The PDK used here is ASAP7 with modified .lib files: the timing, capacitance and power values were changed, while the .lef, .gds and wire RC files are unchanged. All results below are for the modified .lib, and differ from what the original PDK gives.

$ cat config.mk
export PLATFORM = asap7
export DESIGN_NAME = zapper_ctrl
export DESIGN_NICKNAME = d
export VERILOG_FILES = /design/src/rtl/duck_pkg.sv /design/src/rtl/sync_edge.sv /design/src/rtl/zapper_ctrl.sv
export SDC_FILE = /design/constraint.sdc
export NUM_CORES = 1
export LEC_CHECK = 0
export BC_NLDM_LIB_FILES = /design/modified/asap7sc7p5t_AO_RVT_FF_nldm_211120.lib /design/modified/asap7sc7p5t_INVBUF_RVT_FF_nldm_220122.lib /design/modified/asap7sc7p5t_OA_RVT_FF_nldm_211120.lib /design/modified/asap7sc7p5t_SIMPLE_RVT_FF_nldm_211120.lib /design/modified/asap7sc7p5t_SEQ_RVT_FF_nldm_220123.lib
export BUFFER_PORTS_ARGS = -buffer_cell BUFx4_ASAP7_75t_R
export CAP_MARGIN = 20
export CORE_MARGIN = 1
export CORE_UTILIZATION = 50
export CORNER = BC
export DETAILED_ROUTE_END_ITERATION = 8
export PLACE_DENSITY_LB_ADDON = 0.05
export RECOVER_POWER = 50
export SETUP_SLACK_MARGIN = 20.0
export SLEW_MARGIN = 20
export SYNTH_ARGS = -nofsm -noshare
export SYNTH_HDL_FRONTEND = slang
export SYNTH_SLANG_ARGS = --single-unit
$ cat constraint.sdc
# times in ps, capacitances in fF
create_clock -name clk -period 235 [get_ports clk]
set_clock_uncertainty 10 [all_clocks]
set_input_delay 47 -clock clk [delete_from_list [all_inputs] [get_ports clk]]
set_output_delay 47 -clock clk [all_outputs]
set_load 1 [all_outputs]
$ cat src/rtl/duck_pkg.sv
// Shared types for the Duck Hunt display path: pattern-generator flash modes
// and the zapper controller state encoding.
package duck_pkg;

    typedef enum logic [1:0] {
        NORMAL = 2'd0,
        BLACK  = 2'd1,
        WHITE  = 2'd2
    } flash_mode_t;

    typedef enum logic [2:0] {
        ZS_IDLE,
        ZS_ARM,
        ZS_BLACK,
        ZS_WHITE,
        ZS_JUDGE,
        ZS_HOLD
    } zap_state_t;

    function automatic flash_mode_t flash_of(zap_state_t s);
        case (s)
            ZS_BLACK: return BLACK;
            ZS_WHITE: return WHITE;
            default:  return NORMAL;
        endcase
    endfunction

endpackage

$ cat src/rtl/sync_edge.sv
// Two-flop synchronizer for a raw pin, with an optional rising-edge strobe
// derived from the synchronized level.
module sync_edge #(
    parameter bit EDGE = 1'b1
) (
    input  logic clk,
    input  logic rst,
    input  logic d,
    output logic q,
    output logic rise
);

    // [0],[1] are the synchronizer; [2] is the previous synced level.
    logic [2:0] sync_pipe;

    always_ff @(posedge clk) begin
        if (rst) sync_pipe <= '0;
        else     sync_pipe <= {sync_pipe[1:0], d};
    end

    assign q    = sync_pipe[1];
    assign rise = EDGE ? (sync_pipe[1] & ~sync_pipe[2]) : 1'b0;

endmodule

$ cat src/rtl/zapper_ctrl.sv
// One-shot zapper sequencer: trigger pull -> black frame -> white-box frames
// -> hit/miss judgement, advanced by frame_start pulses.
module zapper_ctrl
    import duck_pkg::*;
#(
    parameter int WHITE_FRAMES = 1,
    parameter int LIGHT_MIN    = 16,
    parameter int AMMO         = 3,
    parameter int CNT_W        = 16
) (
    input  logic       clk,
    input  logic       rst,
    input  logic       frame_start,
    input  logic       trigger,
    input  logic       light,
    input  logic       reload,
    output logic [1:0] flash_mode,
    output logic       hit,
    output logic       miss,
    output logic [1:0] shots_left,
    output logic       busy
);

    localparam logic [1:0]       AMMO_INIT  = 2'(AMMO);
    localparam logic [3:0]       LAST_FRAME = 4'(WHITE_FRAMES - 1);
    localparam logic [CNT_W-1:0] CNT_MAX    = '1;
    localparam logic [CNT_W:0]   LMIN       = (CNT_W + 1)'(LIGHT_MIN);

    logic trig_s, trig_rise;
    logic light_s, light_rise_unused;

    sync_edge #(.EDGE(1'b1)) u_trig_sync (
        .clk (clk),
        .rst (rst),
        .d   (trigger),
        .q   (trig_s),
        .rise(trig_rise)
    );

    sync_edge #(.EDGE(1'b0)) u_light_sync (
        .clk (clk),
        .rst (rst),
        .d   (light),
        .q   (light_s),
        .rise(light_rise_unused)
    );

    zap_state_t       state;
    logic [CNT_W-1:0] light_cnt;
    logic [CNT_W-1:0] light_nxt;
    logic [3:0]       frame_cnt;
    logic             tainted;
    logic             scored;

    // The final white-frame cycle is still counted when judging on its frame_start.
    assign light_nxt = (light_s && light_cnt != CNT_MAX) ? light_cnt + CNT_W'(1) : light_cnt;
    assign scored    = !tainted && ({1'b0, light_nxt} >= LMIN);
    assign busy      = (state != ZS_IDLE);

    always_ff @(posedge clk) begin
        if (rst) begin
            state      <= ZS_IDLE;
            flash_mode <= NORMAL;
            hit        <= 1'b0;
            miss       <= 1'b0;
            shots_left <= AMMO_INIT;
            light_cnt  <= '0;
            frame_cnt  <= '0;
            tainted    <= 1'b0;
        end else begin
            hit        <= 1'b0;
            miss       <= 1'b0;
            flash_mode <= flash_of(state);
            case (state)
                ZS_IDLE: begin
                    // A shot in the same cycle as reload wins; no refill happens.
                    if (trig_rise && shots_left != 2'd0) begin
                        shots_left <= shots_left - 2'd1;
                        state      <= ZS_ARM;
                    end else if (reload) begin
                        shots_left <= AMMO_INIT;
                    end
                end
                ZS_ARM: begin
                    if (frame_start) begin
                        light_cnt <= '0;
                        frame_cnt <= '0;
                        tainted   <= 1'b0;
                        state     <= ZS_BLACK;
                    end
                end
                ZS_BLACK: begin
                    if (light_s)     tainted <= 1'b1;
                    if (frame_start) state   <= ZS_WHITE;
                end
                ZS_WHITE: begin
                    light_cnt <= light_nxt;
                    if (frame_start) begin
                        if (frame_cnt == LAST_FRAME) begin
                            hit   <= scored;
                            miss  <= !scored;
                            state <= ZS_JUDGE;
                        end else begin
                            frame_cnt <= frame_cnt + 4'd1;
                        end
                    end
                end
                ZS_JUDGE: state <= ZS_HOLD;
                ZS_HOLD:  if (!trig_s) state <= ZS_IDLE;
                default:  state <= ZS_IDLE;
            endcase
        end
    end

endmodule
$ cat asap7_excerpts/config.mk
# Excerpt of asap7/config.mk
# A value set with ?= is a default, which the design's own settings replace.
export DONT_USE_CELLS          = *x1p*_ASAP7* *xp*_ASAP7*
export DONT_USE_CELLS          += SDF* ICG*
export PLACE_DENSITY ?= 0.60
export MIN_ROUTING_LAYER       ?= M2
export MIN_CLK_ROUTING_LAYER   ?= M4
export MAX_ROUTING_LAYER       ?= M7
$ cat asap7_excerpts/tech.lef
# Excerpt of asap7/lef/asap7_tech_1x_201209.lef
LAYER M2
  TYPE ROUTING ;
  DIRECTION HORIZONTAL ;
  WIDTH 0.018 ;
  PITCH 0.045 0.036 ;
END M2
LAYER M3
  TYPE ROUTING ;
  DIRECTION VERTICAL ;
  PITCH 0.036 ;
  WIDTH 0.018 ;
END M3
LAYER M4
  TYPE ROUTING ;
  DIRECTION HORIZONTAL ;
  PITCH 0.048 ;
  WIDTH 0.024 ;
END M4
LAYER M5
  TYPE ROUTING ;
  DIRECTION VERTICAL ;
  PITCH 0.048 ;
  WIDTH 0.024 ;
END M5
LAYER M6
  TYPE ROUTING ;
  DIRECTION HORIZONTAL ;
  PITCH 0.064 ;
  WIDTH 0.032 ;
END M6
LAYER M7
  TYPE ROUTING ;
  DIRECTION VERTICAL ;
  PITCH 0.064 ;
  WIDTH 0.032 ;
  TYPE ROUTING ;
  DIRECTION VERTICAL ;
END M7
# Excerpt of asap7/lef/asap7sc7p5t_28_R_1x_220121a.lef
SITE asap7sc7p5t
  CLASS CORE ;
  SIZE 0.054 BY 0.270 ;
END asap7sc7p5t
$ cat asap7_excerpts/setRC.tcl
# Excerpt of asap7/setRC.tcl
# Resistance in kohm and capacitance in fF, per um of wire. Final timing uses extracted values instead.
set_layer_rc -layer M2 -resistance 4.62311E-02 -capacitance 1.84542E-01
set_layer_rc -layer M3 -resistance 3.63251E-02 -capacitance 1.53955E-01
set_layer_rc -layer M4 -resistance 2.03083E-02 -capacitance 1.89434E-01
set_layer_rc -layer M5 -resistance 1.93005E-02 -capacitance 1.71593E-01
set_layer_rc -layer M6 -resistance 1.18619E-02 -capacitance 1.76146E-01
set_layer_rc -layer M7 -resistance 1.25311E-02 -capacitance 1.47030E-01
set_wire_rc -signal -resistance 3.23151E-02 -capacitance 1.73323E-01
set_wire_rc -clock -resistance 5.13971E-02 -capacitance 1.44549E-01
$ cat asap7_excerpts/modified/cells.lib
/* modified .lib: these are not the original PDK's values */
/* Excerpt of the modified library that the flow read. Cells: for some kinds of gate, the type with
   the most instances after synthesis (run 1). Some cells of the worst setup path after layout (run
   1) are included. Delay tables are given for some arcs of that path, cut to the rows and columns
   near its slews and loads. Where several tables fit an arc's edges, the slowest sets its delay;
   tables that set no delay on this path are left out. Further tables are examples, with their first
   few index points only. Units and nominal conditions, the same in each file, are given once. Other
   cells, attributes and tables are omitted. */
/* /design/modified/asap7sc7p5t_AO_RVT_FF_nldm_211120.lib (modified) */
library (asap7sc7p5t_AO_RVT_FF_nldm_211120) {
  delay_model : table_lookup;
  capacitive_load_unit (1,ff);
  leakage_power_unit : "1pW";
  time_unit : "1ps";
  voltage_unit : "1V";
  input_threshold_pct_fall : 50;
  input_threshold_pct_rise : 50;
  nom_voltage : 0.77;
  output_threshold_pct_fall : 50;
  output_threshold_pct_rise : 50;
  slew_lower_threshold_pct_fall : 10;
  slew_lower_threshold_pct_rise : 10;
  slew_upper_threshold_pct_fall : 90;
  slew_upper_threshold_pct_rise : 90;
  lu_table_template (delay_template_7x7_x1) {
    variable_1 : input_net_transition;
    variable_2 : total_output_net_capacitance;
  }
  cell (AO21x1_ASAP7_75t_R) {
    area : 0.08748;
    leakage_power () {
      value : 139.426;
    }
    pin (Y) {
      direction : output;
      function : "(A1 * A2) + (B)";
      max_capacitance : 46.08;
      timing () {
        related_pin : "A1";
        timing_sense : positive_unate;
        timing_type : combinational;
        cell_rise (delay_template_7x7_x1) {
          index_1 ("5, 10");
          index_2 ("0.72, 1.44");
          values ( \
            "7.01413, 8.30809", \
            "7.51357, 8.80964" \
          );
        }
      }
    }
    pin (A1) {
      direction : input;
      capacitance : 0.409205;
      rise_capacitance : 0.409205;
      fall_capacitance : 0.403654;
    }
    pin (A2) {
      direction : input;
      capacitance : 0.418554;
      rise_capacitance : 0.418554;
      fall_capacitance : 0.418441;
    }
    pin (B) {
      direction : input;
      capacitance : 0.418746;
      rise_capacitance : 0.4137;
      fall_capacitance : 0.418746;
    }
  }
}
/* /design/modified/asap7sc7p5t_INVBUF_RVT_FF_nldm_220122.lib (modified) */
library (asap7sc7p5t_INVBUF_RVT_FF_nldm_211120) {
  lu_table_template (delay_template_7x7_x1) {
    variable_1 : input_net_transition;
    variable_2 : total_output_net_capacitance;
  }
  cell (BUFx2_ASAP7_75t_R) {
    area : 0.0729;
    leakage_power () {
      value : 205.269;
    }
    pin (Y) {
      direction : output;
      function : "A";
      max_capacitance : 92.16;
      timing () {
        related_pin : "A";
        timing_sense : positive_unate;
        timing_type : combinational;
        cell_rise (delay_template_7x7_x1) {
          index_1 ("5, 10");
          index_2 ("1.44, 2.88");
          values ( \
            "10.2664, 12.1166", \
            "11.5, 13.3455" \
          );
        }
      }
    }
    pin (A) {
      direction : input;
      capacitance : 0.473174;
      rise_capacitance : 0.473174;
      fall_capacitance : 0.472899;
    }
  }
  cell (INVx1_ASAP7_75t_R) {
    area : 0.04374;
    leakage_power () {
      value : 41.7487;
    }
    pin (Y) {
      direction : output;
      function : "!A";
      max_capacitance : 46.08;
      timing () {
        related_pin : "A";
        timing_sense : negative_unate;
        timing_type : combinational;
        cell_fall (delay_template_7x7_x1) {
          index_1 ("20, 40, 80");
          index_2 ("1.44, 2.88, 5.76");
          values ( \
            "8.63617, 12.2051, 18.0618", \
            "11.0642, 15.8902, 23.1624", \
            "14.0462, 20.4179, 30.2829" \
          );
        }
      }
    }
    pin (A) {
      direction : input;
      capacitance : 0.574321;
      rise_capacitance : 0.57429;
      fall_capacitance : 0.574321;
    }
  }
}
/* /design/modified/asap7sc7p5t_OA_RVT_FF_nldm_211120.lib (modified) */
library (asap7sc7p5t_OA_RVT_FF_nldm_211120) {
  lu_table_template (delay_template_7x7_x1) {
    variable_1 : input_net_transition;
    variable_2 : total_output_net_capacitance;
  }
  cell (OA211x2_ASAP7_75t_R) {
    area : 0.11664;
    pin (Y) {
      direction : output;
      function : "(A1 * B * C) + (A2 * B * C)";
      max_capacitance : 92.16;
      timing () {
        related_pin : "B";
        timing_sense : positive_unate;
        timing_type : combinational;
        when : "(A1 * A2 * C)";
        cell_fall (delay_template_7x7_x1) {
          index_1 ("5, 10, 20");
          index_2 ("1.44, 2.88, 5.76");
          values ( \
            "23.2695, 25.8893, 30.0508", \
            "24.7106, 27.3274, 31.4985", \
            "27.5568, 30.1773, 34.35" \
          );
        }
      }
    }
    pin (A1) {
      direction : input;
      capacitance : 0.535754;
      rise_capacitance : 0.531273;
      fall_capacitance : 0.535754;
    }
    pin (A2) {
      direction : input;
      capacitance : 0.564715;
      rise_capacitance : 0.564366;
      fall_capacitance : 0.564715;
    }
    pin (B) {
      direction : input;
      capacitance : 0.432647;
      rise_capacitance : 0.432647;
      fall_capacitance : 0.425988;
    }
    pin (C) {
      direction : input;
      capacitance : 0.442788;
      rise_capacitance : 0.442788;
      fall_capacitance : 0.434751;
    }
  }
  cell (OA21x2_ASAP7_75t_R) {
    area : 0.10206;
    leakage_power () {
      value : 265.2;
    }
    pin (Y) {
      direction : output;
      function : "(A1 * B) + (A2 * B)";
      max_capacitance : 92.16;
      timing () {
        related_pin : "A1";
        timing_sense : positive_unate;
        timing_type : combinational;
        cell_fall (delay_template_7x7_x1) {
          index_1 ("5, 10");
          index_2 ("1.44, 2.88");
          values ( \
            "15.4598, 17.7217", \
            "16.4306, 18.6879" \
          );
        }
      }
    }
    pin (A1) {
      direction : input;
      capacitance : 0.612173;
      rise_capacitance : 0.604019;
      fall_capacitance : 0.612173;
    }
    pin (A2) {
      direction : input;
      capacitance : 0.642005;
      rise_capacitance : 0.642005;
      fall_capacitance : 0.641937;
    }
    pin (B) {
      direction : input;
      capacitance : 0.629958;
      rise_capacitance : 0.629958;
      fall_capacitance : 0.622959;
    }
  }
  cell (OA22x2_ASAP7_75t_R) {
    area : 0.1458;
    pin (Y) {
      direction : output;
      function : "(A1 * B1) + (A1 * B2) + (A2 * B1) + (A2 * B2)";
      max_capacitance : 92.16;
      timing () {
        related_pin : "B2";
        timing_sense : positive_unate;
        timing_type : combinational;
        when : "(A1 * A2 * !B1)";
        cell_fall (delay_template_7x7_x1) {
          index_1 ("20, 40, 80");
          index_2 ("1.44, 2.88");
          values ( \
            "21.3006, 23.5746", \
            "26.3105, 28.6519", \
            "33.3592, 35.8121" \
          );
        }
      }
    }
    pin (A1) {
      direction : input;
      capacitance : 0.604706;
      rise_capacitance : 0.597137;
      fall_capacitance : 0.604706;
    }
    pin (A2) {
      direction : input;
      capacitance : 0.643095;
      rise_capacitance : 0.642795;
      fall_capacitance : 0.643095;
    }
    pin (B1) {
      direction : input;
      capacitance : 0.557571;
      rise_capacitance : 0.557571;
      fall_capacitance : 0.557229;
    }
    pin (B2) {
      direction : input;
      capacitance : 0.612024;
      rise_capacitance : 0.612024;
      fall_capacitance : 0.605505;
    }
  }
}
/* /design/modified/asap7sc7p5t_SIMPLE_RVT_FF_nldm_211120.lib (modified) */
library (asap7sc7p5t_SIMPLE_RVT_FF_nldm_250407) {
  lu_table_template (delay_template_7x7) {
    variable_1 : input_net_transition;
    variable_2 : total_output_net_capacitance;
  }
  power_lut_template (power_template_7x7) {
    variable_1 : input_transition_time;
    variable_2 : total_output_net_capacitance;
  }
  cell (AND2x2_ASAP7_75t_R) {
    area : 0.08748;
    cell_leakage_power : 244.01;
    leakage_power () {
      value : 244.01;
    }
    pin (Y) {
      direction : output;
      function : "(A * B)";
      max_capacitance : 92.16;
      timing () {
        related_pin : "A";
        timing_sense : positive_unate;
        timing_type : combinational;
        cell_rise (delay_template_7x7) {
          index_1 ("5, 10, 20");
          index_2 ("1.44, 2.88, 5.76");
          values ( \
            "9.67547, 11.3322, 14.1901", \
            "10.3213, 11.9764, 14.8305", \
            "11.4738, 13.1378, 16.0003" \
          );
        }
      }
    }
    pin (A) {
      direction : input;
      capacitance : 0.395869;
      rise_capacitance : 0.395869;
      fall_capacitance : 0.387965;
    }
    pin (B) {
      direction : input;
      capacitance : 0.403908;
      rise_capacitance : 0.403297;
      fall_capacitance : 0.403908;
    }
  }
  cell (NAND2x1_ASAP7_75t_R) {
    area : 0.08748;
    cell_leakage_power : 161.38;
    leakage_power () {
      value : 161.38;
    }
    pin (Y) {
      direction : output;
      function : "(!A) + (!B)";
      max_capacitance : 46.08;
      timing () {
        related_pin : "A";
        timing_sense : negative_unate;
        timing_type : combinational;
        cell_rise (delay_template_7x7) {
          index_1 ("5, 10, 20");
          index_2 ("0.72, 1.44");
          values ( \
            "5.66111, 7.12276", \
            "6.85761, 8.32799", \
            "8.97484, 10.7244" \
          );
        }
      }
    }
    pin (A) {
      direction : input;
      capacitance : 0.981872;
      rise_capacitance : 0.981872;
      fall_capacitance : 0.951232;
    }
    pin (B) {
      direction : input;
      capacitance : 0.9833;
      rise_capacitance : 0.981835;
      fall_capacitance : 0.9833;
    }
  }
  cell (NOR2x1_ASAP7_75t_R) {
    area : 0.08748;
    cell_leakage_power : 82.5712;
    leakage_power () {
      value : 82.5712;
    }
    pin (Y) {
      direction : output;
      function : "(!A * !B)";
      max_capacitance : 46.08;
      timing () {
        related_pin : "A";
        timing_sense : negative_unate;
        timing_type : combinational;
        cell_rise (delay_template_7x7) {
          index_1 ("5, 10, 20");
          index_2 ("0.72, 1.44");
          values ( \
            "4.46188, 5.70414", \
            "5.26333, 6.54524", \
            "6.29585, 7.82425" \
          );
        }
      }
      internal_power () {
        related_pin : "B";
        rise_power (power_template_7x7) {
          index_1 ("5, 10, 20");
          index_2 ("0.72, 1.44, 2.88");
          values ( \
            "0.815888, 0.834743, 0.849908", \
            "0.794924, 0.810561, 0.831167", \
            "0.79122, 0.799154, 0.812295" \
          );
        }
      }
    }
    pin (A) {
      direction : input;
      capacitance : 0.926024;
      rise_capacitance : 0.894838;
      fall_capacitance : 0.926024;
    }
    pin (B) {
      direction : input;
      capacitance : 0.938561;
      rise_capacitance : 0.938561;
      fall_capacitance : 0.936895;
    }
  }
  cell (OR3x1_ASAP7_75t_R) {
    area : 0.08748;
    cell_leakage_power : 195.85;
    leakage_power () {
      value : 195.85;
    }
    pin (Y) {
      direction : output;
      function : "(A) + (B) + (C)";
      max_capacitance : 46.08;
      timing () {
        related_pin : "B";
        timing_sense : positive_unate;
        timing_type : combinational;
        cell_fall (delay_template_7x7) {
          index_1 ("20, 40, 80");
          index_2 ("5.76, 11.52");
          values ( \
            "19.8122, 27.2012", \
            "21.9021, 29.3326", \
            "25.0233, 32.5464" \
          );
        }
      }
      internal_power () {
        related_pin : "C";
        rise_power (power_template_7x7) {
          index_1 ("5, 10");
          index_2 ("0.72, 1.44, 2.88");
          values ( \
            "0.278236, 0.287342, 0.294815", \
            "0.27131, 0.27855, 0.287126" \
          );
        }
      }
    }
    pin (A) {
      direction : input;
      capacitance : 0.542567;
      rise_capacitance : 0.542567;
      fall_capacitance : 0.541548;
    }
    pin (B) {
      direction : input;
      capacitance : 0.508945;
      rise_capacitance : 0.499212;
      fall_capacitance : 0.508945;
    }
    pin (C) {
      direction : input;
      capacitance : 0.536402;
      rise_capacitance : 0.525525;
      fall_capacitance : 0.536402;
    }
  }
  cell (XNOR2x2_ASAP7_75t_R) {
    area : 0.16038;
    cell_leakage_power : 254.702;
    leakage_power () {
      value : 254.702;
    }
    pin (Y) {
      direction : output;
      function : "(A * B) + (!A * !B)";
      max_capacitance : 92.16;
      timing () {
        related_pin : "A";
        timing_sense : non_unate;
        timing_type : combinational;
        cell_rise (delay_template_7x7) {
          index_1 ("5, 10, 20");
          index_2 ("1.44, 2.88, 5.76");
          values ( \
            "19.0765, 21.1625, 24.9076", \
            "20.1394, 22.2304, 25.9718", \
            "21.9999, 24.0882, 27.8392" \
          );
        }
      }
    }
    pin (A) {
      direction : input;
      capacitance : 1.07142;
      rise_capacitance : 1.06507;
      fall_capacitance : 1.07142;
    }
    pin (B) {
      direction : input;
      capacitance : 1.0042;
      rise_capacitance : 1.0042;
      fall_capacitance : 0.909035;
    }
  }
}
/* /design/modified/asap7sc7p5t_SEQ_RVT_FF_nldm_220123.lib (modified) */
library (asap7sc7p5t_SEQ_RVT_FF_nldm_220123) {
  lu_table_template (delay_template_7x7) {
    variable_1 : input_net_transition;
    variable_2 : total_output_net_capacitance;
  }
  power_lut_template (passive_power_template_7x1) {
    variable_1 : input_transition_time;
  }
  cell (DFFHQNx1_ASAP7_75t_R) {
    area : 0.2916;
    leakage_power () {
      value : 330.029;
    }
    pin (QN) {
      direction : output;
      function : "IQN";
      max_capacitance : 46.08;
      timing () {
        related_pin : "CLK";
        timing_sense : non_unate;
        timing_type : rising_edge;
        cell_rise (delay_template_7x7) {
          index_1 ("10, 20, 40");
          index_2 ("2.88, 5.76, 11.52");
          values ( \
            "33.9356, 40.9712, 53.2691", \
            "35.9364, 42.9574, 55.2443", \
            "38.7931, 45.8132, 58.1" \
          );
        }
      }
    }
    pin (CLK) {
      direction : input;
      capacitance : 0.354967;
      rise_capacitance : 0.351865;
      fall_capacitance : 0.354967;
      internal_power () {
        when : "(!D * !QN)";
        fall_power (passive_power_template_7x1) {
          index_1 ("5, 10, 20");
          values ( \
            "0.642345, 0.63716, 0.632546" \
          );
        }
      }
    }
    pin (D) {
      direction : input;
      capacitance : 0.422518;
      rise_capacitance : 0.422518;
      fall_capacitance : 0.421094;
    }
    ff (IQN,IQNN) {
      clocked_on : "CLK";
      next_state : "!D";
    }
  }
}
# results with the modified .lib
Word-level counts from Yosys, hierarchy flattened
Index checks and enable logic that the tools add are counted.
{ "word_totals": {"ff_bits": 35, "latch_bits": 0, "ramBits": 0, "romBits": 0, "in_bits": 6, "out_inout_bits": 7, "word_cells": 71, "mem_count": 0} }
{ "op_classes": {"n_addsub": 3, "mul": 0, "div_mod_pow": 0, "order_cmp": 1, "eq_ne": 14, "shift": 0, "muxes": 20, "bitwise": 5, "reduce_logical": 18} }
{ "ops": {"columns": ["op", "n"], "rows": [
  ["two-way mux 16 bit", 2],
  ["case mux 16 bit (2 select lines)", 1],
  ["two-way mux 3 bit", 6],
  ["case mux 3 bit (6 select lines)", 1],
  ["adder 16 x 1 -> 16 bit, second input constant", 1],
  ["greater-or-equal comparator 16 x 5 -> 1 bit, second input constant", 1],
  ["!= test 16 bit, second input constant", 1],
  ["!= test 2 bit, second input constant", 7],
  ["two-way mux 4 bit", 3],
  ["case mux 4 bit (2 select lines)", 1],
  ["nonzero test 2 bit", 4],
  ["== test 3 x 2 -> 1 bit, second input constant", 2],
  ["== test 3 bit, second input constant", 2],
  ["AND reduction 6 bit", 1],
  ["adder 4 x 1 -> 4 bit, second input constant", 1],
  ["logical NOT 4 bit", 1],
  ["two-way mux 2 bit", 2],
  ["inverter 1 bit", 4],
  ["case mux 2 bit (2 select lines)", 1],
  ["AND reduction 2 bit", 2],
  ["AND reduction 4 bit", 1],
  ["OR reduction 4 bit", 1],
  ["== test 3 x 1 -> 1 bit, second input constant", 1],
  ["logical AND 1 bit", 3],
  ["other kinds (9)", 11]
]} }

Logic depth before layout (Yosys ltp)
Gate-level depths: netlist (run 1).
{ "depth": {"depth_word": 6, "mapped_depth": 8, "mapped_depth_nobuf": 6} }

Modules after synthesis
A second synthesis (run 1) with hierarchy kept.
{ "hier_totals": {"hier_cells": 269, "hier_area_um2": 32.368} }
{ "by_module_without_submodules": {"columns": ["module", "n_inst", "cells_each", "area_each_um2", "seq_area_each_um2"], "rows": [
  ["zapper_ctrl", 1, 252, 29.860, 8.748],
  ["sync_edge (u_trig_sync)", 1, 9, 1.473, 0.875],
  ["sync_edge (u_light_sync)", 1, 8, 1.035, 0.583]
]} }

Worst setup path before layout (run 1)
Ideal clock, no wire load.
{ "synth_timing": {"path_type": "register to register", "start": "register state[1]", "end": "register state[0]", "setup_ps": 4.6, "arrival_ps": 146.7, "required_time_ps": 220.4, "slack_ps": 73.8, "stages_incl_launch_ff": 8, "synth_period_minus_slack_ps": 161.2, "cell_sequence": "DFFHQNx1 INVx1 OR3x1 OA22x2 OA211x2 BUFx6f OA211x2 OA21x2"} }
{ "synth_via": {"elab_chain_cells": 3, "word_cells_on_any_way": 14} }
{ "synth_lines": {"columns": ["item", "line", "source"], "rows": [
  ["start, declared", "zapper_ctrl.sv:48", "zap_state_t state;"],
  ["start signal, assigned", "zapper_ctrl.sv:62", "state <= ZS_IDLE;"],
  ["start signal, assigned", "zapper_ctrl.sv:79", "state <= ZS_ARM;"],
  ["start signal, assigned", "zapper_ctrl.sv:89", "state <= ZS_BLACK;"],
  ["== test 3 bit, or another cell as far along", "zapper_ctrl.sv:74", "case (state)"],
  ["!= test 2 bit (no source line)", null, null],
  ["AND reduction 6 bit (no source line)", null, null]
]} }
Parallel ways exist; a longest one is shown, timed or not.
A chain may end at the register's enable or synchronous reset.

Worst setup path after layout (run 1)
{ "layout_timing": {"start": "register state[2]", "end": "register state[0]"} }
The elaborated chain is that of the path after synthesis.

Cells and area after synthesis (run 1), for the excerpt's cell types
{ "synth_cells_by_type": {"columns": ["cell_type", "n", "area_um2"], "rows": [
  ["DFFHQNx1", 35, 10.206],
  ["INVx1", 29, 1.268],
  ["NOR2x1", 19, 1.662],
  ["BUFx2", 17, 1.239],
  ["OR3x1", 16, 1.400],
  ["NAND2x1", 13, 1.137],
  ["OA21x2", 12, 1.225],
  ["AND2x2", 12, 1.050],
  ["AO21x1", 8, 0.700],
  ["OA211x2", 7, 0.816],
  ["XNOR2x2", 4, 0.642],
  ["OA22x2", 3, 0.437],
  ["other types (18)", 68, 7.771],
  ["total", 243, 29.554]
]} }

Cell delays on the worst setup path of the routed design (run 1)
With extracted wires. A load is pins plus wire; the timer also models wire resistance, so a delay can differ from the table's value at that load.
{ "layout_path_start": {"path_type": "register to register", "launch_clk_at_ps": 27.2} }
{ "layout_path_arcs": {"columns": ["cell_type", "arc", "edge_in_out", "wire_delay_in_ps", "input_transition_ps", "fanout", "load_fF", "arc_delay_ps", "t_out_ps"], "rows": [
  ["DFFHQNx1", "CLK to QN", "rise to rise", 0.0, 15.2, 6, 3.60, 36.6, 63.8],
  ["INVx1", "A to Y", "rise to fall", 0.4, 23.7, 7, 3.99, 15.1, 79.3],
  ["OR3x1", "B to Y", "fall to fall", 0.1, 21.3, 13, 10.87, 25.4, 104.8],
  ["OA22x2", "B2 to Y", "fall to fall", 0.5, 33.9, 1, 0.47, 23.2, 128.5],
  ["OA211x2", "B to Y", "fall to fall", 0.0, 6.2, 6, 4.93, 29.0, 157.5],
  ["OA211x2", "B to Y", "fall to fall", 0.4, 19.0, 1, 0.63, 25.8, 183.7],
  ["OA21x2", "A1 to Y", "fall to fall", 0.0, 8.5, 1, 0.49, 14.6, 198.3]
]} }
{ "layout_capture": {"arrival_ps": 198.4, "required_time_ps": 250.2, "slack_ps": 51.8} }

# results with the modified .lib
==> flow_summary.ini, run 1 <==
[worst_setup_path]
crit_top_cell = OA211x2
critPathMaxStageDelay_ps = 37
r2r-start = state[2]
cp-start-kind = register
path_cells = INVx1, OR3x1, OA22x2, OA211x2, OA211x2, OA21x2
end_kind = register
crit_type = register to register
setup.worst_path.start = state[2]
critPathArrivalTime_ps = 198
crit_slowest_cell = DFFHQNx1
critPathTopFamily = compound AO/OA/AOI/OAI gates
path_buf_inv = 1
cp.required_ps = 250
path_max_fanout = 13

[cells_and_area]
final_util_pct = 54.7
num-nets-final = 250
instances_no_fill = 301
drive_above_1_share_pct = 27.3
antennaDiodeCount = 0
fillers = 326
syn_to_final_growth_pct = 6.46
seq_area_um2 = 10.2
multi_input_area_um2 = 16.3

[power]
ir_drop_mv = 2.58
power-per-cell-area_mw_per_mm2 = 15700
leakage_nw = 43.6

[drt]
wl_m2_um = 215
wl_per_cell_um = 1.66
first_iter_violations = 23
routed_via_density = 6.80
wl_m3_um = 235
vias = 2046
final_antenna_net_count = 0
dr_wl_m4_um = 39
drcViolationCount = 0
dr.pass1.iters = 4
drt-total-wl_um = 501

[logic_synthesis]
synth_area_leaders = DFFHQNx1, NOR2x1, OR3x1
synth_ff_type = DFFHQNx1
seq_area_frac_synth_pct = 34.5
synth.cell_area_um2 = 29.6
ys_ff_latch = 35
synth_cells = 243
syn_nets = 249
yosys_warnings = 1
synth.largest_area_cell = DFFHQNx1
ys_types = 30
ys_async_sr_fraction_pct = 0
synth_top_area_share_pct = 34.5
syn_avg_cell_area_um2 = 0.122

[global_route]
grt_max_degree = 17
track_usage_pct = 7.10
grt_pass1_vias = 1878
grt_pass1_wl_um = 824
gr-total-overflow = 0

[place]
place_congestion = 0.574
dp.cells = 293
dp_hpwl_um = 366
numPortBuffers = 12

[die]
rows = 28
core_area_um2 = 57.6
die_w_um = 9.69
die_h_um = 9.69
die-area_um2 = 93.9
initial_utilization_pct = 51.3
io_pins = 13

[sta]
min_period_over_period_pct = 78.0
clock.fmax_mhz = 5460
hold_violations = 0
fin_setup_tns_ps = 0
maxSlewViolCount = 0
max-slew-margin-rel_pct = 87.3
final-setup-viol-count = 0
tightest_slew_ps = 40.5
min_period_ps = 183
grt_setup_unrepaired = false

[worst_hold_path]
hold_class = register to register
min_from = u_trig_sync.sync_pipe[0]

[cts]
post-cts-setup-buffers = 0
cts_buffers = 5
clock_path_buffers = 2
cts-root-buf = BUFx2
tritoncts = done
ctsHoldBuffers = 0
ctsResizeCount = 0
clk_latency_ps = 28
cts.sinks = 35
h-tree-depth = 2
cts.reportedPaths.clkPinSlew_ps = 15

[flow_run]
maxCapViolCount = 0

[status]
status = finished, final reports clean
[final cells by class]
cell class                 instances  share of cell area (%)
timing repair buffer              13                    4.03
inverter                          31                    4.54
clock buffer                       8                    2.09
sequential                        35                    32.4
multi-input combinational        158                    51.7
tap                               56                    5.19
[cells by family (layout without fill, tap and decap cells)]
kind of cell	after synthesis	count (layout)	synth area share, %
simple gates	100	100	31.6
buf+inv	50	52	10.4
xor+xnor	4	4	2.17
flops	35	35	34.5
compound gates	54	54	21.3
[per-layer routing]
metal  part of all wire [%]  global-route usage (%)  up-vias
M7                        0                       0        -
M4                      7.8                    2.30       13
M2                       43                    16.3     1103
M5                      2.0                    2.21        0
M1                        -                       -      841
M6                        0                       0        0
M3                       47                    13.7       89
[placed cells by master, fill, tap and decap left out, types with 10 or more instances in the layout]
cell	n
DFFHQNx1	35
NAND2x1	13
BUFx4	11
OA21x2	12
INVx1	29
AND2x2	12
OR3x1	16
NOR2x1	19
OR4x1	10
AND3x1	10
[worst reg2reg max path, delay by kind of cell, from the launching register on]
family / cells / stage delay [ps]
buffers and inverters: 1 / 15
AOI/OAI and AO/OA: 4 / 94
DFF: 1 / 37
and+or+nand+nor: 1 / 26
[worst paths after layout]
path / to / slack (ps) / depth (start not counted)
hold reg to reg: u_trig_sync.sync_pipe[1] / 13 / 1
hold / removal: u_trig_sync.sync_pipe[1] / 13 / 1
setup / recovery: state[0] / 52 / 6
setup reg to reg: state[0] / 52 / 6
[stage by stage]
step	instance area (µm²)	hold slack, ps	total power, mW	worst slack (ps)
after floorplan	29.6	12.7	0.394	73.8
after global placement	30.9	12.7	0.394	54.8
after detailed placement	30.9	13.1	0.393	52.7
after CTS	31.5	13.5	0.498	52.3
after global routing	31.5	13.9	0.511	45.4
final	31.5	13.0	0.494	51.8
[flip-flops by register name, summed over array words and instances (netlist names)]
register / count
miss: 1
state: 3
light_cnt: 16
flash_mode: 2
shots_left: 2
u_light_sync.sync_pipe: 2
frame_cnt: 4
u_trig_sync.sync_pipe: 3
hit: 1
tainted: 1
[power by group]
group	switching (mW)	internal (mW)
clock network	0.0590	0.0494
logic	0.0717	0.0806
registers	0.0182	0.216
total	0.149	0.346
[cell usage after synthesis, types with 6 or more instances]
master and number:
AND2x2 12, AND3x1 10, OR3x1 16, OA211x2 7
OAI21x1 7, DFFHQNx1 35, BUFx2 17, OR2x2 6
OAI22x1 6, INVx1 29, NOR2x1 19, OA21x2 12
NAND2x1 13, AO21x1 8, OR5x1 8, OR4x1 10
Note: power is estimated with default switching activity, not from simulation.
==> run 2, diff against run 1 <==
==> constraint.sdc (replaced) <==
# times in ps, capacitances in fF
create_clock -name clk -period 165 [get_ports clk]
set_clock_uncertainty 10 [all_clocks]
set_input_delay 33 -clock clk [delete_from_list [all_inputs] [get_ports clk]]
set_output_delay 33 -clock clk [all_outputs]
set_load 1 [all_outputs]
# results with the modified .lib
==> run 2 against run 1 <==
Effect of this change:
- register-to-register slack worse by 40 ps
- clock power increased by 44%
- sequential cell count stayed put
- die area is the same
- sequential share of layout area fell by 2.9 points
- highest routed layer unchanged
- utilization rose by 5.4 points
- worst setup slack got worse by 40 ps
- final area is 9.8% higher
- critical endpoint unchanged
- first-iteration DRC count is 17% higher
- total power up 60%
- via count up 11%
==> flow_summary.ini, run 2 (synthesis results as in run 1) <==
[cells_and_area]
instances_no_fill = 337
num-nets-final = 286
multi_input_area_um2 = 16.3
mostFrequentLayoutCell = DFFHQNx1
largest_reg_flops = 16
stdcell_area_um2 = 34.6
largest-register = light_cnt
drive_above_1_share_pct = 37.4
layout_common_cells = DFFHQNx1, BUFx3, INVx1, NOR2x1, OR3x1
fillers = 326
seq_area_um2 = 10.2
antennaDiodeCount = 0
syn_to_final_growth_pct = 16.9
final_util_pct = 60.0
biggestRegsByFlops = light_cnt x16, frame_cnt x4

[sta]
min_period_over_period_pct = 92.8
timing.hold.ws_ps = 4.78
tightest_slew_ps = 44.6
grt_setup_unrepaired = true
setup_slack_ps = 11.8
fin_setup_tns_ps = 0
maxSlewViolCount = 0
hold_violations = 0
max-slew-margin-rel_pct = 86.1
clock.fmax_mhz = 6530
final-setup-viol-count = 0
min_period_ps = 153

[drt]
drcViolationCount = 0
first_iter_violations = 27
routed_via_density = 6.75
dr.pass1.iters = 3
wl_m3_um = 264
dr_wl_m4_um = 42
drt-total-wl_um = 554
wl_per_cell_um = 1.64
vias = 2276
wl_m2_um = 235
final_antenna_net_count = 0

[die]
die-area_um2 = 93.9
initial_utilization_pct = 51.3
io_pins = 13
die_h_um = 9.69
core_area_um2 = 57.6
die_w_um = 9.69
rows = 28

[place]
placedInstanceArea_um2 = 32.6
dp.cells = 313
dp_hpwl_um = 388
dp_slack_ps = 4.40
place_congestion = 0.581
numPortBuffers = 12

[cts]
cts.reportedPaths.clkPinSlew_ps = 17
tritoncts = done
cts-root-buf = BUFx2
clock_path_buffers = 2
cts.sinks = 35
cts_buffers = 5
h-tree-depth = 2
clk_latency_ps = 29
ctsHoldBuffers = 0

[worst_setup_path]
critPathMaxStageDelay_ps = 31
crit_slowest_cell = DFFHQNx1
cp.required_ps = 181
crit_top_cell = OA211x2
critPathArrivalTime_ps = 170
path_max_fanout = 3
end_kind = register
path_cells = BUFx2, INVx1, OR3x1, OA22x2, OA211x2, OA211x2, OA21x2
crit_type = register to register
cp-start-kind = register

[global_route]
grt_max_degree = 17
track_usage_pct = 7.91
grt_pass1_vias = 2030
grt_pass1_wl_um = 911
gr-total-overflow = 0

[power]
power.total_mw = 0.790
power-per-cell-area_mw_per_mm2 = 22900
leakage_nw = 54.3
ir_drop_mv = 4.59

[worst_hold_path]
hold_class = input pin to register

[flow_run]
maxCapViolCount = 0

[status]
status = finished, final reports clean
==> run 2: cell types whose count changed in the layout (fill, tap and decap cells not counted), sizes merged <==
cell,delta
INV,+1
BUF,+35
==> run 2: path summary, 6_finish.rpt <==
check                                 start                   endpoint  slack, ps  depth (start not counted)
setup / recovery                   state[1]                   state[0]         12                          7
hold reg to reg   u_light_sync.sync_pipe[0]  u_light_sync.sync_pipe[1]         13                          1
setup reg to reg                   state[1]                   state[0]         12                          7
hold / removal                        light  u_light_sync.sync_pipe[0]          5                          2
==> run 2: critical path, delay by kind of cell (launching register included) <==
family	cells	cell delay, ps
flops	1	31
simple gates	1	12
compound gates	4	79
buf+inv	2	18
==> run 2: layout make-up <==
class	instances	share of cell area [%]
Multi-Input combinational cell	158	47.1
Sequential cell	35	29.5
Timing Repair Buffer	49	12.5
Tap cell	56	4.73
Inverter	31	4.18
Clock buffer	7	1.69
Clock inverter	1	0.211
==> run 2: repair_timing <==
item	CTS	global route
pin swaps	4	2
gates cloned	0	0
setup endpoints to repair	5	7
gates resized for setup	1	4
setup buffers	12	4
==> run 2: per-layer routing <==
metal / GRT usage (%) / share of wire [%]
M7: 0 / 0
M6: 0 / 0
M5: 2.40 / 2.0
M4: 2.52 / 7.6
M3: 14.8 / 48
M2: 18.8 / 42
==> run 2: power breakdown <==
group	internal, mW	total [mW]	leakage [nW]	switching [mW]
Clock	0.0671	0.155	0.986	0.0875
Sequential	0.307	0.318	12.4	0.0110
Combinational	0.178	0.318	40.8	0.139
==> run 3, diff against run 2 <==
==> constraint.sdc (replaced) <==
# times in ps, capacitances in fF
create_clock -name clk -period 165 [get_ports clk]
set_clock_uncertainty 10 [all_clocks]
set_input_delay 33 -clock clk [delete_from_list [all_inputs] [get_ports clk]]
set_output_delay 33 -clock clk [all_outputs]
set_load 0.5 [all_outputs]
# results with the modified .lib
==> run 3 against run 2 <==
Effect of this change:
- sequential share of layout area decreased by 0.49 points
- critical endpoint is now frame_cnt[3]
- global-route usage increased by 0.072 points
- clock power about the same
- final area increased by 2.0%
- sequential power about the same
- non-clock buffer count increased by 6
- utilization increased by 1.2 points
- total power increased by 4.0%
- largest power group is now combinational logic
- critical path type unchanged
- worst setup slack improved by 0.21 ps
==> flow_summary.ini, run 3 (synthesis results as in run 1) <==
[place]
dp.cells = 313
dp_hpwl_um = 388
placedInstanceArea_um2 = 32.6
place_congestion = 0.581
numPortBuffers = 12

[sta]
tightest_slew_ps = 44.4
maxSlewViolCount = 0
final-setup-viol-count = 0
clock.fmax_mhz = 6540
min_period_ps = 153
fin_setup_tns_ps = 0
min_period_over_period_pct = 92.7
max-slew-margin-rel_pct = 86.1
hold_violations = 0
grt_setup_unrepaired = true

[cells_and_area]
seq_area_um2 = 10.2
largest-register = light_cnt
largest_reg_flops = 16
mostFrequentLayoutCell = BUFx3
num-nets-final = 292
stdcell_area_um2 = 35.2
antennaDiodeCount = 0
instances_no_fill = 343
fillers = 331
multi_input_area_um2 = 16.4
syn_to_final_growth_pct = 19.2
layout_common_cells = BUFx3, DFFHQNx1, INVx1, NOR2x1, OR3x1
biggestRegsByFlops = light_cnt x16, frame_cnt x4
drive_above_1_share_pct = 39.4

[cts]
clock_path_buffers = 2
tritoncts = done
cts_buffers = 5
ctsHoldBuffers = 0
h-tree-depth = 2
clk_latency_ps = 28
cts.reportedPaths.clkPinSlew_ps = 17
cts.sinks = 35
cts-root-buf = BUFx2

[drt]
dr_wl_m4_um = 47
drcViolationCount = 0
drt-total-wl_um = 565
wl_per_cell_um = 1.65
wl_m2_um = 235
dr.pass1.iters = 4
first_iter_violations = 23
vias = 2284
wl_m3_um = 271
final_antenna_net_count = 0
routed_via_density = 6.66

[die]
core_area_um2 = 57.6
die_w_um = 9.69
io_pins = 13
die_h_um = 9.69
die-area_um2 = 93.9
initial_utilization_pct = 51.3
rows = 28

[global_route]
track_usage_pct = 7.98
grt_max_degree = 17
grt_pass1_wl_um = 920
grt_pass1_vias = 2047
gr-total-overflow = 0

[worst_hold_path]
holdPathStages = 2
min_from = light
whs_endpoint = u_light_sync.sync_pipe[0]
hold_class = input pin to register

[worst_setup_path]
r2r_slack_ps = 12
crit_type = register to register
r2r_end = frame_cnt[3]
end_kind = register
cp-start-kind = register
r2r-start = state[1]
reg2reg_depth = 8
cp.required_ps = 177
path_max_fanout = 10
critPathArrivalTime_ps = 165

[power]
power.total_mw = 0.821
ir_drop_mv = 4.55
leakage_nw = 56.4
power-per-cell-area_mw_per_mm2 = 23300

[flow_run]
maxCapViolCount = 0

[status]
status = finished, final reports clean
run 3: cell types whose count changed in the layout (fill, tap and decap cells not counted), sizes merged:
cell | before | now
BUF | 56 | 62
run 3: worst max path at each step:
stage,start,endpoint,slack (ps),depth (start not counted)
floorplan,u_trig_sync.sync_pipe[1],state[0],5,7
global placement,shots_left[0],state[0],6,6
detailed placement,shots_left[0],state[0],4,6
CTS,shots_left[0],state[0],15,6
global route,state[1],frame_cnt[3],9,8
finish,state[1],frame_cnt[3],12,8
run 3: per-layer routing:
| layer | GRT usage (%) | vias to the layer above | part of all wire, % |
|---|---|---|---|
| M1 | - | 925 | - |
| M7 | 0 | - | 0 |
| M2 | 19.0 | 1241 | 42 |
| M6 | 0 | 0 | 0 |
| M5 | 2.40 | 0 | 1.9 |
| M4 | 2.52 | 15 | 8.3 |
| M3 | 15.0 | 103 | 48 |
run 3: final cells by class:
type	instances	share of cell area, %
timing repair buffer	55	13.8
clock inverter	1	0.207
clock buffer	7	1.65
tap	56	4.63
inverter	31	4.14
multi-input combinational	158	46.5
sequential	35	29.0
run 3: where the power goes:
group | internal (mW) | leakage [nW] | switching [mW] | total, mW
registers | 0.307 | 12.6 | 0.0109 | 0.318
clock network | 0.0671 | 0.986 | 0.0887 | 0.156
logic | 0.203 | 42.8 | 0.145 | 0.348
run 3: repair_timing:
item / CTS / global route
setup buffers: 14 / 8
cloned: 0 / 0
pin swaps: 5 / 5
resized for setup: 3 / 7
setup endpoints to repair: 5 / 7
hold endpoints to repair: 0 / 0
run 3: metrics by stage:
step / hold WS (ps) / worst slack (ps) / utilization (%)
after floorplan: 12.7 / 4.76 / -
after global placement: 12.8 / 6.04 / 56.7
after detailed placement: 13.1 / 4.40 / 56.7
after CTS: 4.86 / 14.9 / 60.2
after global routing: 3.01 / 8.70 / 61.2
final: 5.00 / 12.1 / 61.2
run 3: critical path: stages, from the launching register on:
cell      delay, ps
DFFHQNx1         32
BUFx2            13
INVx1             6
BUFx2            13
OA211x2          20
BUFx2            21
AO21x1           15
OR2x2            10
OAI21x1           6
